## config.mk

```make
export PLATFORM = asap7
export DESIGN_NAME = reduce_egress
export DESIGN_NICKNAME = d
export VERILOG_FILES = /design/src/rtl/reduce_egress.sv
export SDC_FILE = /design/constraint.sdc
export NUM_CORES = 1
export LEC_CHECK = 0
export BUFFER_PORTS_ARGS = -buffer_cell BUFx2_ASAP7_75t_R
export CAP_MARGIN = 30
export CELL_PAD_IN_SITES_DETAIL_PLACEMENT = 0
export CELL_PAD_IN_SITES_GLOBAL_PLACEMENT = 1
export CORE_MARGIN = 0.5
export CORE_UTILIZATION = 48
export CORNER = WC
export DETAILED_ROUTE_END_ITERATION = 8
export GPL_TIMING_DRIVEN = 0
export PLACE_DENSITY = 0.82
export SYNTH_ARGS = -nofsm -noshare
export SYNTH_HDL_FRONTEND = slang
export SYNTH_SLANG_ARGS = --single-unit
```

## constraint.sdc

```tcl
# times in ps, capacitances in fF
create_clock -name clk -period 500 [get_ports clk]
set_input_delay 100 -clock clk [delete_from_list [all_inputs] [get_ports clk]]
set_output_delay 100 -clock clk [all_outputs]
set_load 2 [all_outputs]
```

## src/rtl/reduce_egress.sv

```systemverilog
// rtl/reduce_egress.sv - Egress queue and dimension-ordered output stage for completed reduction packets
//
// Ports:
//   clk        in   1          rising-edge clock
//   rst        in   1          asynchronous active-low reset
//   in_flit    in   FlitWidth  completed reduction packet
//   in_valid   in   1          in_flit valid (reduction unit done pulse)
//   in_ready   out  1          queue has a free entry
//   out_flit   out  FlitWidth  flit presented to the router
//   out_port   out  3          next-hop port for out_flit
//   out_valid  out  1          out_flit/out_port valid
//   out_ready  in   1          router accepts out_flit
//   fifo_count out  3          occupied queue entries
//   drop_count out  8          flits lost to overflow, saturating
module reduce_egress #(
    parameter logic [2:0] rank_x    = 3'b0,
    parameter logic [2:0] rank_y    = 3'b0,
    parameter logic [2:0] rank_z    = 3'b0,
    parameter int         FlitWidth = 73,
    parameter int         FifoDepth = 4
) (
    input  logic                 clk,
    input  logic                 rst,
    input  logic [FlitWidth-1:0] in_flit,
    input  logic                 in_valid,
    output logic                 in_ready,
    output logic [FlitWidth-1:0] out_flit,
    output logic [2:0]           out_port,
    output logic                 out_valid,
    input  logic                 out_ready,
    output logic [2:0]           fifo_count,
    output logic [7:0]           drop_count
);

    localparam int AddrWidth  = (FifoDepth > 1) ? $clog2(FifoDepth) : 1;
    localparam int CountWidth = $clog2(FifoDepth + 1);
    localparam logic [CountWidth-1:0] DepthCount = CountWidth'(FifoDepth);

    typedef enum logic {
        IDLE,
        SEND
    } state_t;

    state_t state_q;
    state_t state_d;

    logic [FlitWidth-1:0]  mem [FifoDepth];
    logic [AddrWidth-1:0]  wr_ptr;
    logic [AddrWidth-1:0]  rd_ptr;
    logic [CountWidth-1:0] count;
    logic [7:0]            drops;
    logic                  push;
    logic                  drop;
    logic                  load;
    logic [FlitWidth-1:0]  head;

    // Dimension-ordered routing on a non-wrapping mesh: resolve X, then Y, then Z.
    function automatic logic [2:0] route(input logic [8:0] dst);
        logic [2:0] dz;
        logic [2:0] dy;
        logic [2:0] dx;
        dz = dst[8:6];
        dy = dst[5:3];
        dx = dst[2:0];
        if (dx > rank_x)      route = 3'd0;
        else if (dx < rank_x) route = 3'd1;
        else if (dy > rank_y) route = 3'd2;
        else if (dy < rank_y) route = 3'd3;
        else if (dz > rank_z) route = 3'd4;
        else if (dz < rank_z) route = 3'd5;
        else                  route = 3'd6;
    endfunction

    // in_ready looks only at the registered count, so a same-cycle pop never frees a slot early.
    assign in_ready   = (count < DepthCount);
    assign push       = in_valid && in_flit[FlitWidth-1] && in_ready;
    assign drop       = in_valid && in_flit[FlitWidth-1] && !in_ready;
    assign head       = mem[rd_ptr];
    assign out_valid  = (state_q == SEND);
    assign fifo_count = 3'(count);
    assign drop_count = drops;

    always_comb begin
        state_d = state_q;
        load    = 1'b0;
        case (state_q)
            IDLE: begin
                if (count != '0) begin
                    load    = 1'b1;
                    state_d = SEND;
                end
            end
            SEND: begin
                if (out_ready) begin
                    if (count != '0) load = 1'b1;
                    else             state_d = IDLE;
                end
            end
            default: state_d = IDLE;
        endcase
    end

    always_ff @(posedge clk or negedge rst) begin
        if (!rst) state_q <= IDLE;
        else      state_q <= state_d;
    end

    // Storage is not reset; only the pointers and count define what is queued.
    always_ff @(posedge clk) begin
        if (push) mem[wr_ptr] <= in_flit;
    end

    always_ff @(posedge clk or negedge rst) begin
        if (!rst) begin
            wr_ptr <= '0;
            rd_ptr <= '0;
            count  <= '0;
        end else begin
            if (push) wr_ptr <= wr_ptr + AddrWidth'(1);
            if (load) rd_ptr <= rd_ptr + AddrWidth'(1);
            case ({push, load})
                2'b10:   count <= count + CountWidth'(1);
                2'b01:   count <= count - CountWidth'(1);
                default: count <= count;
            endcase
        end
    end

    always_ff @(posedge clk or negedge rst) begin
        if (!rst) begin
            drops <= '0;
        end else if (drop && drops != 8'hFF) begin
            drops <= drops + 8'd1;
        end
    end

    always_ff @(posedge clk or negedge rst) begin
        if (!rst) begin
            out_flit <= '0;
            out_port <= '0;
        end else if (load) begin
            out_flit <= head;
            out_port <= route(head[71:63]);
        end
    end

endmodule

```

## asap7_excerpts/config.mk

```make
# From asap7/config.mk (excerpt)
# A value set with ?= is a default, which the design's own settings replace.
export DONT_USE_CELLS          = *x1p*_ASAP7* *xp*_ASAP7*
export DONT_USE_CELLS          += SDF* ICG*
export MIN_ROUTING_LAYER       ?= M2
export MIN_CLK_ROUTING_LAYER   ?= M4
export MAX_ROUTING_LAYER       ?= M7
```

## asap7_excerpts/tech.lef

```lef
# From asap7/lef/asap7_tech_1x_201209.lef (excerpt)
LAYER M2
  TYPE ROUTING ;
  DIRECTION HORIZONTAL ;
  WIDTH 0.018 ;
  PITCH 0.045 0.036 ;
END M2
LAYER M3
  TYPE ROUTING ;
  DIRECTION VERTICAL ;
  PITCH 0.036 ;
  WIDTH 0.018 ;
END M3
LAYER M4
  TYPE ROUTING ;
  DIRECTION HORIZONTAL ;
  PITCH 0.048 ;
  WIDTH 0.024 ;
END M4
LAYER M5
  TYPE ROUTING ;
  DIRECTION VERTICAL ;
  PITCH 0.048 ;
  WIDTH 0.024 ;
END M5
LAYER M6
  TYPE ROUTING ;
  DIRECTION HORIZONTAL ;
  PITCH 0.064 ;
  WIDTH 0.032 ;
END M6
LAYER M7
  TYPE ROUTING ;
  DIRECTION VERTICAL ;
  PITCH 0.064 ;
  WIDTH 0.032 ;
  TYPE ROUTING ;
  DIRECTION VERTICAL ;
END M7
# From asap7/lef/asap7sc7p5t_28_R_1x_220121a.lef (excerpt)
SITE asap7sc7p5t
  CLASS CORE ;
  SIZE 0.054 BY 0.270 ;
END asap7sc7p5t
```

## asap7_excerpts/setRC.tcl

```tcl
# From asap7/setRC.tcl (excerpt)
# Resistance in kohm and capacitance in fF, per um of wire. Final timing uses extracted values instead.
set_layer_rc -layer M2 -resistance 4.62311E-02 -capacitance 1.84542E-01
set_layer_rc -layer M3 -resistance 3.63251E-02 -capacitance 1.53955E-01
set_layer_rc -layer M4 -resistance 2.03083E-02 -capacitance 1.89434E-01
set_layer_rc -layer M5 -resistance 1.93005E-02 -capacitance 1.71593E-01
set_layer_rc -layer M6 -resistance 1.18619E-02 -capacitance 1.76146E-01
set_layer_rc -layer M7 -resistance 1.25311E-02 -capacitance 1.47030E-01
set_wire_rc -signal -resistance 3.23151E-02 -capacitance 1.73323E-01
set_wire_rc -clock -resistance 5.13971E-02 -capacitance 1.44549E-01
```

## asap7_excerpts/cells.lib

```liberty
/* An excerpt, not the whole library; the values are those that the flow read. It holds, for a
   selection of cell families, the type with the most total area after synthesis of the first run.
   It also covers part of the worst setup path after synthesis of the first run. Delay tables are
   given for some arcs of that path, cut to the rows and columns near its slews and loads. All files
   have the units and conditions of the first. Everything else is left out. */
/* asap7/lib/NLDM/asap7sc7p5t_AO_RVT_SS_nldm_211120.lib.gz */
library (asap7sc7p5t_AO_RVT_SS_nldm_211120) {
  delay_model : table_lookup;
  capacitive_load_unit (1,ff);
  leakage_power_unit : "1pW";
  time_unit : "1ps";
  voltage_unit : "1V";
  nom_temperature : 100;
  nom_voltage : 0.63;
  operating_conditions (PVT_0P63V_100C) {
    process : 1;
    temperature : 100;
    voltage : 0.63;
  }
  cell (AO21x1_ASAP7_75t_R) {
    area : 0.08748;
    leakage_power () {
      value : 1595.57;
    }
    pin (Y) {
      direction : output;
      function : "(A1 * A2) + (B)";
    }
    pin (A1) {
      direction : input;
      capacitance : 0.514506;
    }
    pin (A2) {
      direction : input;
      capacitance : 0.528252;
    }
    pin (B) {
      direction : input;
      capacitance : 0.529141;
    }
  }
}
/* asap7/lib/NLDM/asap7sc7p5t_INVBUF_RVT_SS_nldm_220122.lib.gz */
library (asap7sc7p5t_INVBUF_RVT_SS_nldm_211120) {
  lu_table_template (delay_template_7x7_x1) {
    variable_1 : input_net_transition;
    variable_2 : total_output_net_capacitance;
  }
  cell (BUFx3_ASAP7_75t_R) {
    area : 0.08748;
    pin (Y) {
      direction : output;
      function : "A";
      timing () {
        related_pin : "A";
        timing_sense : positive_unate;
        timing_type : combinational;
        cell_fall (delay_template_7x7_x1) {
          index_1 ("10, 20, 40");
          index_2 ("1.44, 2.88, 5.76");
          values ( \
            "26.432, 29.8185, 35.4588", \
            "30.0864, 33.4763, 39.1304", \
            "37.0392, 40.4033, 46.0787" \
          );
        }
      }
    }
    pin (A) {
      direction : input;
      capacitance : 0.587707;
    }
  }
}
/* asap7/lib/NLDM/asap7sc7p5t_SEQ_RVT_SS_nldm_220123.lib */
library (asap7sc7p5t_SEQ_RVT_SS_nldm_220123) {
  lu_table_template (delay_template_7x7) {
    variable_1 : input_net_transition;
    variable_2 : total_output_net_capacitance;
  }
  cell (DFFASRHQNx1_ASAP7_75t_R) {
    area : 0.37908;
    pin (QN) {
      direction : output;
      function : "IQN";
      timing () {
        related_pin : "CLK";
        timing_sense : non_unate;
        timing_type : rising_edge;
        cell_fall (delay_template_7x7) {
          index_1 ("5, 10");
          index_2 ("2.88, 5.76, 11.52");
          values ( \
            "103.894, 124.444, 157.11", \
            "105.75, 126.286, 158.988" \
          );
        }
      }
    }
    pin (CLK) {
      direction : input;
      capacitance : 0.433982;
    }
    pin (D) {
      direction : input;
      capacitance : 0.527811;
    }
    pin (RESETN) {
      direction : input;
      capacitance : 0.704025;
    }
    pin (SETN) {
      direction : input;
      capacitance : 1.02641;
    }
    ff (IQN,IQNN) {
      clear : "!SETN";
      clocked_on : "CLK";
      next_state : "!D";
      preset : "!RESETN";
    }
  }
  cell (DFFHQNx1_ASAP7_75t_R) {
    area : 0.2916;
    leakage_power () {
      value : 3148.24;
    }
    pin (QN) {
      direction : output;
      function : "IQN";
    }
    pin (CLK) {
      direction : input;
      capacitance : 0.446638;
    }
    pin (D) {
      direction : input;
      capacitance : 0.524726;
    }
    ff (IQN,IQNN) {
      clocked_on : "CLK";
      next_state : "!D";
    }
  }
}
/* asap7/lib/NLDM/asap7sc7p5t_SIMPLE_RVT_SS_nldm_211120.lib.gz */
library (asap7sc7p5t_SIMPLE_RVT_SS_nldm_211120) {
  lu_table_template (delay_template_7x7_x1) {
    variable_1 : input_net_transition;
    variable_2 : total_output_net_capacitance;
  }
  cell (AND2x2_ASAP7_75t_R) {
    area : 0.08748;
    pin (Y) {
      direction : output;
      function : "(A * B)";
      timing () {
        related_pin : "B";
        timing_sense : positive_unate;
        timing_type : combinational;
        cell_fall (delay_template_7x7_x1) {
          index_1 ("20, 40, 80, 160");
          index_2 ("1.44, 2.88");
          values ( \
            "33.7086, 38.4094", \
            "40.9098, 45.5245", \
            "52.0512, 57.0897", \
            "67.3305, 72.7524" \
          );
        }
      }
    }
    pin (A) {
      direction : input;
      capacitance : 0.447496;
    }
    pin (B) {
      direction : input;
      capacitance : 0.490388;
    }
  }
  cell (NOR2x1_ASAP7_75t_R) {
    area : 0.08748;
    leakage_power () {
      value : 1352.53;
    }
    pin (Y) {
      direction : output;
      function : "(!A * !B)";
      timing () {
        related_pin : "B";
        timing_sense : negative_unate;
        timing_type : combinational;
        cell_rise (delay_template_7x7_x1) {
          index_1 ("40, 80");
          index_2 ("0.72, 1.44, 2.88");
          values ( \
            "20.4932, 26.8619, 36.9603", \
            "25.4163, 33.7926, 47.462" \
          );
        }
      }
    }
    pin (A) {
      direction : input;
      capacitance : 0.940205;
    }
    pin (B) {
      direction : input;
      capacitance : 0.955654;
    }
  }
}
```

# The excerpt's cells in the synthesized netlist of the first run
# lib_cell n total_area_um2
set synth_cell_usage {}
lappend synth_cell_usage {DFFHQNx1 292 85.147}
lappend synth_cell_usage {DFFASRHQNx1 91 34.496}
lappend synth_cell_usage {AO21x1 297 25.982}
lappend synth_cell_usage {NOR2x1 294 25.719}
lappend synth_cell_usage {BUFx3 53 4.636}
lappend synth_cell_usage {AND2x2 51 4.461}
lappend synth_cell_usage {{types not in the excerpt (28)} 662 59.093}
lappend synth_cell_usage {total 1740 239.535}

# Worst setup path after synthesis of the first run, arc by arc
# Ideal clock, no wire load.
dict set report synth_path_start {
  path_type {register to register}
  launch_clk_at_ps 0.0
}
# lib_cell arc edge_in_out input_slew_ps load_cap_fF cell_delay_ps t_out_ps
set synth_arcs {}
lappend synth_arcs {DFFASRHQNx1 {CLK -> QN} {rise -> fall} 0.0 5.79 122.8 122.8}
lappend synth_arcs {NAND3x1 {A -> Y} {fall -> rise} 87.3 1.45 43.4 166.1}
lappend synth_arcs {NOR2x1 {B -> Y} {rise -> fall} 48.4 2.81 36.1 202.3}
lappend synth_arcs {AND2x2 {B -> Y} {fall -> fall} 48.6 0.59 40.5 242.8}
lappend synth_arcs {BUFx3 {A -> Y} {fall -> fall} 13.6 4.72 34.7 277.5}
lappend synth_arcs {BUFx2 {A -> Y} {fall -> fall} 23.1 9.54 56.1 333.6}
lappend synth_arcs {NOR2x1 {B -> Y} {fall -> rise} 53.7 0.53 20.3 353.9}
lappend synth_arcs {AO21x1 {B -> Y} {rise -> rise} 26.4 0.52 25.5 379.4}
dict set report synth_path_end {
  arrival_ps 379.4
  required_time_ps 471.2
  slack_ps 91.9
}

==> results.json, run 1 <==
{
  "swShare_pct": 33.0,
  "timing_hold_violations_final": 0,
  "die_area_um2": 545,
  "grt_pass1_vias": 15100,
  "slew_headroom_pct": 53.1,
  "reg2reg_slack_ps": 20,
  "r2r_end": "mem[1][64]$_DFFE_PP_",
  "ys_warn_count": 1,
  "intPower_uw": 2540,
  "skew_ps": 13.3,
  "diodes": 0,
  "start_util_pct": 48.6,
  "hold_class": "in -> reg",
  "layout_common_cells": "AO21x1, NOR2x1, DFFHQNx1",
  "rows": 82,
  "clkLatencyLatePin_ps": 133,
  "p_sw_uw": 1250,
  "end_kind": "register",
  "status": "completed",
  "die_x_um": 23.3,
  "coreArea_um2": 493,
  "worstSetupPathType": "reg -> reg",
  "rsz0062_at_grt": "false",
  "port_buffers": 164,
  "syn_to_final_growth_pct": 13.3,
  "dp_hpwl_um": 3880,
  "firstDrtPassIters": 5,
  "power.share.sequential_pct": 43.6,
  "vias_per_cell": 7.49,
  "root_buffer": "BUFx8",
  "finalPower_uw": 3790,
  "cellPowerDensity_mw_per_mm2": 14000,
  "rr_worst_depth": 7,
  "vias": 16600,
  "route.detailed.drc": 0,
  "period_share_pct": 95.9,
  "async_reset_ff_share_pct": 23.8,
  "cap_violations": 0,
  "synthCells": 1740,
  "fin_nets": 2110,
  "ys_ff_latch": 383,
  "cp-start-kind": "register",
  "worst_ep_arrival_time_ps": 599,
  "grt.total_usage_pct": 12.5,
  "globalplace.congestion": 0.550,
  "htreeDepth": 1,
  "synth_area_um2": 240,
  "setup_viol": 0,
  "power_frac_comb_pct": 41.9,
  "post_drt_wl_per_cell_um": 2.54,
  "slew_violations": 0,
  "synth_area_per_cell_um2": 0.138,
  "io_pins": 166,
  "p_clk_share_pct": 14.5,
  "drtAntennaViolNets": 0,
  "multi_input_area_um2": 103,
  "grt_max_degree": 39,
  "min_from": "in_flit[13]",
  "ys.flop_type": "DFFHQNx1",
  "grt_overflow_total": 0,
  "ir_worst_vdd_mv": 5.08,
  "tns_ps": 0,
  "cts_setup_buffers": 0,
  "drive_gt1_share_pct": 25.0,
  "synth.distinct_cells": 34,
  "final_common_cell": "AO21x1",
  "post-route-min-period_ps": 480,
  "required_ps": 619,
  "worstPathMaxFanout": 10,
  "r2r-start": "fifo_count[2]$_DFFE_PN0P_",
  "clock_path_buffers": 3,
  "nFillCells": 2538,
  "clk_pin_slew_ps": 27,
  "cts_tree": "done",
  "seq_area_um2": 120,
  "grt_pass1_wl_um": 8430,
  "cts.sinks": 383,
  "first_iter_violations": 355,
  "max_clock_freq_mhz": 2080,
  "yosysSeqAreaShare_pct": 49.9,
  "cts_buffers": 22,
  "chipHeight_um": 23.3,
  "worstHoldEndpoint": "mem[2][13]$_DFFE_PP_",
  "drt-total-wl_um": 5620,
  "hold_depth": 2,
  "p_leak_uw": 2.78,
  "tightest_slew_ps": 150
}
==> synth_stat cells (3+ instances only) <==
cell type / instances / share of area, %
AND2x2: 51 / 1.9
AND3x1: 7 / 0.26
AND4x1: 42 / 1.8
AO211x2: 4 / 0.39
AO21x1: 297 / 11
AO221x1: 41 / 2.5
AOI21x1: 43 / 2.1
BUFx2: 72 / 2.2
BUFx3: 53 / 1.9
DFFASRHQNx1: 91 / 14
DFFHQNx1: 292 / 36
INVx1: 146 / 2.7
INVx2: 3 / 0.073
NAND2x1: 146 / 5.3
NOR2x1: 294 / 11
OA211x2: 58 / 2.8
OA21x2: 34 / 1.4
OAI21x1: 6 / 0.29
OR2x2: 3 / 0.11
OR3x1: 29 / 1.1
XNOR2x2: 10 / 0.67
==> layout make-up <==
type                       instances  area share [%]
multi-input combinational       1079            38.0
timing repair buffer             179            5.01
clock inverter                     1          0.0269
sequential                       383            44.1
tie                               92            1.48
inverter                         149            2.42
buffer                           127            3.75
clock buffer                      38            3.48
tap                              164            1.76
==> worst max-delay path by stage <==
stage / cells past startpoint / start / slack (ps) / to
2_1_floorplan: 7 / fifo_count[2]$_DFFE_PN0P_ / 92 / mem[1][14]$_DFFE_PP_
3_3_place_gp: 8 / in_valid / 23 / mem[3][62]$_DFFE_PP_
3_5_place_dp: 8 / in_valid / 22 / mem[3][20]$_DFFE_PP_
4_1_cts: 7 / fifo_count[2]$_DFFE_PN0P_ / 23 / mem[1][41]$_DFFE_PP_
5_1_grt: 7 / fifo_count[2]$_DFFE_PN0P_ / 5 / mem[1][67]$_DFFE_PP_
6_report: 7 / fifo_count[2]$_DFFE_PN0P_ / 20 / mem[1][64]$_DFFE_PP_
==> worst max-delay path, stage by stage, from the launching register on <==
cell         delay [ps]
DFFASRHQNx1         126
NAND3x1              55
NOR2x1               44
AND2x2               43
BUFx3                42
BUFx3                58
BUFx3                54
AO21x1               37
==> metrics by stage <==
stage	util, %	hold WS [ps]	std cells	area (um2)	worst slack, ps
4_1_cts	54.9	0.303	2201	271	23.2
6_report	55.1	5.66	2212	271	20.3
3_5_place_dp	53.0	77.1	2160	261	22.2
5_1_grt	55.1	0.0573	2212	271	5.04
2_1_floorplan	-	71.8	1830	243	91.9
3_3_place_gp	52.8	77.1	2158	260	22.9
==> state kept, by name (all words and copies together), names as in the netlist <==
register and cells:
mem 292, out_flit 73, drop_count 8, fifo_count 3
out_port 2, rd_ptr 2, wr_ptr 2, out_valid 1
==> per-layer routing <==
| metal | wire length (um) | vias to the layer above | global-route usage, % |
|---|---|---|---|
| M1 | - | 6216 | - |
| M2 | 2260 | 9167 | 30.7 |
| M3 | 2690 | 1040 | 25.3 |
| M4 | 519 | 139 | 2.73 |
| M5 | 143 | 0 | 2.13 |
| M6 | 0 | 0 | 0 |
| M7 | 0 | - | 0 |
==> timing repair <==
action | in CTS | in global routing
hold buffers | 2 | 11
hold endpoints to repair | 19 | 24
endpoints found under the setup margin | 0 | 0
gates resized for setup | 0 | 0
==> power groups by stage <==
stage | sequential [uW] | combinational (uW) | clock (uW)
3_3_place_gp | 1670 | 1560 | 0
4_1_cts | 1650 | 1590 | 553
5_1_grt | 1670 | 1670 | 574
2_1_floorplan | 1650 | 1290 | 0
6_report | 1650 | 1590 | 548
3_5_place_dp | 1670 | 1580 | 0
==> kinds of logic (layout without fill, tap and decap cells) <==
logic type	Yosys count	after routing	synth area share (%)
other	2	92	0.0365
AO/OA/AOI/OAI	485	485	20.5
flip-flops	383	383	49.9
AND/OR/NAND/NOR	583	583	21.8
XOR/XNOR	11	11	0.743
buffers and inverters	276	494	6.99
Power figures use the tool's default switching activity.
==> inputs of run 2 (changes only) <==
--- a/config.mk
+++ b/config.mk
@@ -5,6 +5,7 @@
 export SDC_FILE = /design/constraint.sdc
 export NUM_CORES = 1
 export LEC_CHECK = 0
+export ABC_AREA = 1
 export BUFFER_PORTS_ARGS = -buffer_cell BUFx2_ASAP7_75t_R
 export CAP_MARGIN = 30
 export CELL_PAD_IN_SITES_DETAIL_PLACEMENT = 0
@@ -15,6 +16,7 @@
 export DETAILED_ROUTE_END_ITERATION = 8
 export GPL_TIMING_DRIVEN = 0
 export PLACE_DENSITY = 0.82
+export SKIP_LAST_GASP = 1
 export SYNTH_ARGS = -nofsm -noshare
 export SYNTH_HDL_FRONTEND = slang
 export SYNTH_SLANG_ARGS = --single-unit
==> run 2 against run 1 <==
Critical path depth down 1. Largest cell class unchanged. Die area grew 0.24%. Clock skew is 0.59 ps higher. Clock-buffer cell count down 3. Critical path type unchanged. Global-route usage decreased by 0.25 points. Wire length is 1.7% lower. Synthesized cell count grew 0.57%.
==> results.json, run 2 <==
{
  "post_drt_wl_per_cell_um": 2.45,
  "vias_per_cell": 7.37,
  "synth_area_um2": 240,
  "top_register": "mem",
  "synth.distinct_cells": 30,
  "path_buf_inv": 1,
  "yosysSeqAreaShare_pct": 49.8,
  "cts.sinks": 383,
  "synthCells": 1750,
  "tns_ps": 0,
  "die_area_um2": 546,
  "p_clk_share_pct": 13.6,
  "firstDrtPassIters": 4,
  "final_common_cell": "AO21x1",
  "drt-total-wl_um": 5520,
  "fin_nets": 2148,
  "grt.total_usage_pct": 12.2,
  "period_share_pct": 95.4,
  "synth_area_leader_cell": "DFFHQNx1",
  "drtAntennaViolNets": 0,
  "status": "completed",
  "start_util_pct": 48.6,
  "worstPathMaxFanout": 10,
  "die_x_um": 23.4,
  "fin_ws_ps": 23.0,
  "root_buffer": "BUFx8",
  "ys.flop_type": "DFFHQNx1",
  "globalplace.congestion": 0.561,
  "ys_top_cells_by_area": "DFFHQNx1, AO21x1, DFFASRHQNx1, NOR2x1, OAI21x1",
  "p_leak_uw": 2.91,
  "clock_path_buffers": 3,
  "cp_slowest_cell": "DFFASRHQNx1",
  "ys_warn_count": 1,
  "grt_max_degree": 38,
  "synth_area_per_cell_um2": 0.137,
  "setup_viol": 0,
  "place_area_um2": 261,
  "grt_pass1_vias": 15100,
  "cts_buffers": 23,
  "critical_path.cell_chain": "AND2x2 -> AOI21x1 -> NAND2x2 -> BUFx2 -> OA22x2 -> OAI21x1",
  "clk_pin_slew_ps": 22,
  "route.m3.wl_um": 2640,
  "async_reset_ff_share_pct": 23.8,
  "place_ws_ps": 9.78,
  "diodes": 0,
  "swShare_pct": 34.2,
  "largest_reg_flops": 292,
  "port_buffers": 164,
  "drt-m2-wl_um": 2260,
  "cts_tree": "done",
  "max_clock_freq_mhz": 2100,
  "whs_ps": 3.80,
  "power.share.sequential_pct": 41.9,
  "synth_common_cells": "AO21x1, NOR2x1, DFFHQNx1",
  "worstSetupPathType": "reg -> reg",
  "end_kind": "register",
  "tightest_slew_ps": 132,
  "fin_area_um2": 274,
  "drive_gt1_share_pct": 24.4,
  "cellPowerDensity_mw_per_mm2": 14300,
  "routed-wl-m4_um": 509,
  "timing_hold_violations_final": 0,
  "yosysMostFrequentCell": "AO21x1",
  "syn_to_final_growth_pct": 14.0,
  "first_iter_violations": 228,
  "dp_hpwl_um": 3910,
  "worst_ep_arrival_time_ps": 570,
  "cap_violations": 0,
  "critical_path.top_delay_family": "compound AO/OA/AOI/OAI gates",
  "vias": 16600,
  "rows": 82,
  "grt_pass1_wl_um": 8330,
  "htreeDepth": 1,
  "p_sw_uw": 1340,
  "ys_ff_latch": 383,
  "grt_overflow_total": 0,
  "power_frac_comb_pct": 44.4,
  "slew_headroom_pct": 58.9,
  "cts_setup_buffers": 0,
  "max_stage_delay_ps": 105,
  "ir_worst_vdd_mv": 5.21,
  "cp-start-kind": "register",
  "io_pins": 166,
  "hold_class": "in -> async",
  "coreArea_um2": 494,
  "intPower_uw": 2570,
  "required_ps": 593,
  "rsz0062_at_grt": "false",
  "clkLatencyLatePin_ps": 135,
  "layout_common_cells": "AO21x1, NOR2x1, DFFHQNx1",
  "skew_ps": 13.9,
  "synth_top_area_share_pct": 35.5,
  "post-route-min-period_ps": 477,
  "chipHeight_um": 23.4,
  "route.detailed.drc": 0,
  "slew_violations": 0
}
==> run 2: cell count changes after synthesis, moves of 50 or more <==
cell / before / now
OA211x2: 58 / 0
NOR2x1: 294 / 377
OAI21x1: 6 / 78
AO21x1: 297 / 505
INVx1: 146 / 96
NAND2x1: 146 / 15
==> run 2: layout make-up <==
cell class / count / area, um2
fill: 2627 / 220
sequential: 383 / 120
multi-input combinational: 1143 / 106
timing repair buffer: 206 / 15.6
buffer: 125 / 10.4
clock buffer: 35 / 8.59
tap: 164 / 4.78
inverter: 97 / 4.27
tie: 92 / 4.02
clock inverter: 7 / 0.831
==> run 2: routing by layer <==
metal	share of wire (%)	track usage, %	up-vias
M1	-	-	6278
M2	41	31.1	9213
M3	48	24.6	974
M4	9.2	2.41	132
M5	2.2	1.60	0
M6	0	0	0
M7	0	0	-
==> run 2: metrics by stage <==
step                      total power (uW)  std cells  util (%)
after floorplan                       3060       1840         -
after global placement                3360       2168      52.8
after detailed placement              3380       2170      53.0
after CTS                             3910       2232      55.2
after global routing                  4040       2252      55.5
final                                 3910       2252      55.5
==> run 2: cell families (layout without fill, tap and decap cells) <==
kind of cell           count (synthesis)  after routing  share of synthesized area [%]
buffers and inverters                222            470                           6.12
XOR/XNOR                              11             11                          0.735
AND/OR/NAND/NOR                      484            484                           17.9
flip-flops                           383            383                           49.8
AO/OA/AOI/OAI                        648            648                           25.4
other                                  2             92                         0.0364
==> run 2: path summary, 6_finish.rpt <==
kind,start,end,slack [ps],depth (start not counted)
setup / recovery,fifo_count[0]$_DFFE_PN0P_,out_flit[5]$_DFFE_PN0P_,23,6
hold / removal,rst,out_flit[8]$_DFFE_PN0P_,4,2
setup reg to reg,fifo_count[0]$_DFFE_PN0P_,out_flit[5]$_DFFE_PN0P_,23,6
hold reg to reg,mem[2][72]$_DFFE_PP_,mem[2][72]$_DFFE_PP_,74,1
max in group asynchronous,rst,out_flit[53]$_DFFE_PN0P_,374,3
min in group clk,in_flit[34],mem[0][34]$_DFFE_PP_,5,2
==> run 2: power by group through the flow <==
| stage | clock (uW) | sequential (uW) | combinational [uW] |
|---|---|---|---|
| finish | 533 | 1640 | 1740 |
| global route | 559 | 1660 | 1820 |
| CTS | 537 | 1640 | 1740 |
| detailed placement | 0 | 1660 | 1730 |
| global placement | 0 | 1650 | 1710 |
| floorplan | 0 | 1630 | 1430 |
==> run 2: what timing repair did <==
action | CTS | global route
hold endpoints to repair | 79 | 57
gates resized for setup | 0 | 1
endpoints found under the setup margin | 0 | 2
hold buffers | 20 | 20
==> inputs of run 3 (changes only) <==
--- a/config.mk
+++ b/config.mk
@@ -15,7 +15,7 @@
 export CORNER = WC
 export DETAILED_ROUTE_END_ITERATION = 8
 export GPL_TIMING_DRIVEN = 0
-export PLACE_DENSITY = 0.82
+export PLACE_DENSITY = 0.86
 export SKIP_LAST_GASP = 1
 export SYNTH_ARGS = -nofsm -noshare
 export SYNTH_HDL_FRONTEND = slang
==> run 3 against run 2 <==
Sequential power barely moved. Fmax fell by 2.6%. Global-route usage fell by 0.094 points. Clock-buffer cell count fell by 1. Non-clock buffer count fell by 28. Final area fell by 0.61%. Power rose by 0.38%.
==> results.json, run 3 (synthesis results as in run 2) <==
{
  "fin_area_um2": 272,
  "fin_nets": 2119,
  "post_drt_wl_per_cell_um": 2.47,
  "nFillCells": 2586,
  "cp-start-kind": "register",
  "die_area_um2": 546,
  "intPower_uw": 2580,
  "rsz0062_at_grt": "false",
  "layout_common_cells": "AO21x1, NOR2x1, DFFHQNx1",
  "slew_headroom_pct": 57.3,
  "start_util_pct": 48.6,
  "max_clock_freq_mhz": 2040,
  "cts_buffers": 22,
  "reg2reg_slack_ps": 11,
  "vias_per_cell": 7.41,
  "rows": 82,
  "top_register": "mem",
  "ir_worst_vdd_mv": 5.41,
  "final_common_cell": "AO21x1",
  "worst_ep_arrival_time_ps": 581,
  "grt_pass1_wl_um": 8270,
  "grt_max_degree": 33,
  "cts.sinks": 383,
  "globalplace.congestion": 0.569,
  "syn_to_final_growth_pct": 13.3,
  "swShare_pct": 34.1,
  "largest_reg_flops": 292,
  "route.detailed.drc": 0,
  "power_frac_comb_pct": 44.2,
  "worstPathMaxFanout": 10,
  "cts_tree": "done",
  "p_clk_share_pct": 14.0,
  "required_ps": 592,
  "worstSetupPathType": "reg -> reg",
  "end_kind": "register",
  "drtAntennaViolNets": 0,
  "p_sw_uw": 1340,
  "grt_pass1_vias": 15300,
  "grt.total_usage_pct": 12.1,
  "first_iter_violations": 251,
  "grt_overflow_total": 0,
  "port_buffers": 164,
  "skew_ps": 14.8,
  "cellPowerDensity_mw_per_mm2": 14400,
  "vias": 16500,
  "cap_violations": 0,
  "hold_class": "in -> reg",
  "p_leak_uw": 2.89,
  "tightest_slew_ps": 137,
  "post-route-min-period_ps": 489,
  "drt-total-wl_um": 5490,
  "setup_viol": 0,
  "status": "completed",
  "tns_ps": 0,
  "clock_path_buffers": 3,
  "die_x_um": 23.4,
  "chipHeight_um": 23.4,
  "slew_violations": 0,
  "firstDrtPassIters": 4,
  "htreeDepth": 1,
  "power.share.sequential_pct": 41.8,
  "io_pins": 166,
  "place_area_um2": 261,
  "clk_pin_slew_ps": 28,
  "root_buffer": "BUFx8",
  "drive_gt1_share_pct": 23.3,
  "dp_hpwl_um": 3880,
  "clkLatencyLatePin_ps": 134,
  "coreArea_um2": 494,
  "period_share_pct": 97.9,
  "timing_hold_violations_final": 0,
  "diodes": 0,
  "cts_setup_buffers": 0
}
run 3: routing by layer:
layer | vias to the layer above | GRT usage (%) | routed length [um]
M7 | - | 0 | 0
M4 | 146 | 2.37 | 515
M3 | 986 | 25.2 | 2690
M2 | 9106 | 29.7 | 2160
M5 | 0 | 1.79 | 126
M6 | 0 | 0 | 0
M1 | 6219 | - | -
run 3: worst paths after layout:
check	end	cells after the start	from
hold reg to reg	mem[2][72]$_DFFE_PP_	1	mem[2][72]$_DFFE_PP_
setup / recovery	out_flit[1]$_DFFE_PN0P_	6	fifo_count[0]$_DFFE_PN0P_
setup reg to reg	out_flit[1]$_DFFE_PN0P_	6	fifo_count[0]$_DFFE_PN0P_
hold / removal	mem[0][10]$_DFFE_PP_	2	in_flit[10]
max in group asynchronous	out_flit[43]$_DFFE_PN0P_	3	rst
min in group asynchronous	out_flit[8]$_DFFE_PN0P_	2	rst
run 3: worst max-delay path, stage by stage (launching register included):
cell         delay (ps)
DFFASRHQNx1         104
AND2x2               53
AOI21x1              60
INVx1                79
BUFx2                80
AO21x1               52
OAI21x1              16
run 3: area by class of cell:
type	instances	area, um2	area share (%)
clock buffer	34	9.07	3.33
timing repair buffer	178	13.5	4.96
inverter	97	4.26	1.56
tie	92	4.02	1.48
buffer	125	10.4	3.84
multi-input combinational	1143	106	38.8
tap	164	4.78	1.76
clock inverter	6	0.744	0.273
sequential	383	120	44.0
run 3: power groups by stage:
stage	Combinational, uW	Clock [uW]	Sequential [uW]
3_5_place_dp	1720	0	1660
2_1_floorplan	1430	0	1630
4_1_cts	1730	555	1640
5_1_grt	1820	576	1660
6_report	1730	551	1640
3_3_place_gp	1700	0	1660
run 3: per-stage QoR:
stage	utilization, %	setup slack [ps]	total power [uW]	hold slack [ps]	instances
floorplan	-	96.7	3060	71.1	1840
global placement	52.8	15.0	3360	73.4	2168
detailed placement	53.0	12.5	3380	73.5	2170
CTS	55.0	16.1	3920	0.0326	2211
global route	55.1	0.696	4050	0.0816	2222
finish	55.1	10.5	3920	0.998	2222
run 3: timing repair:
item	4_1_cts	5_1_grt
hold buffers	1	11
hold endpoints to repair	28	24
resized for setup	0	0
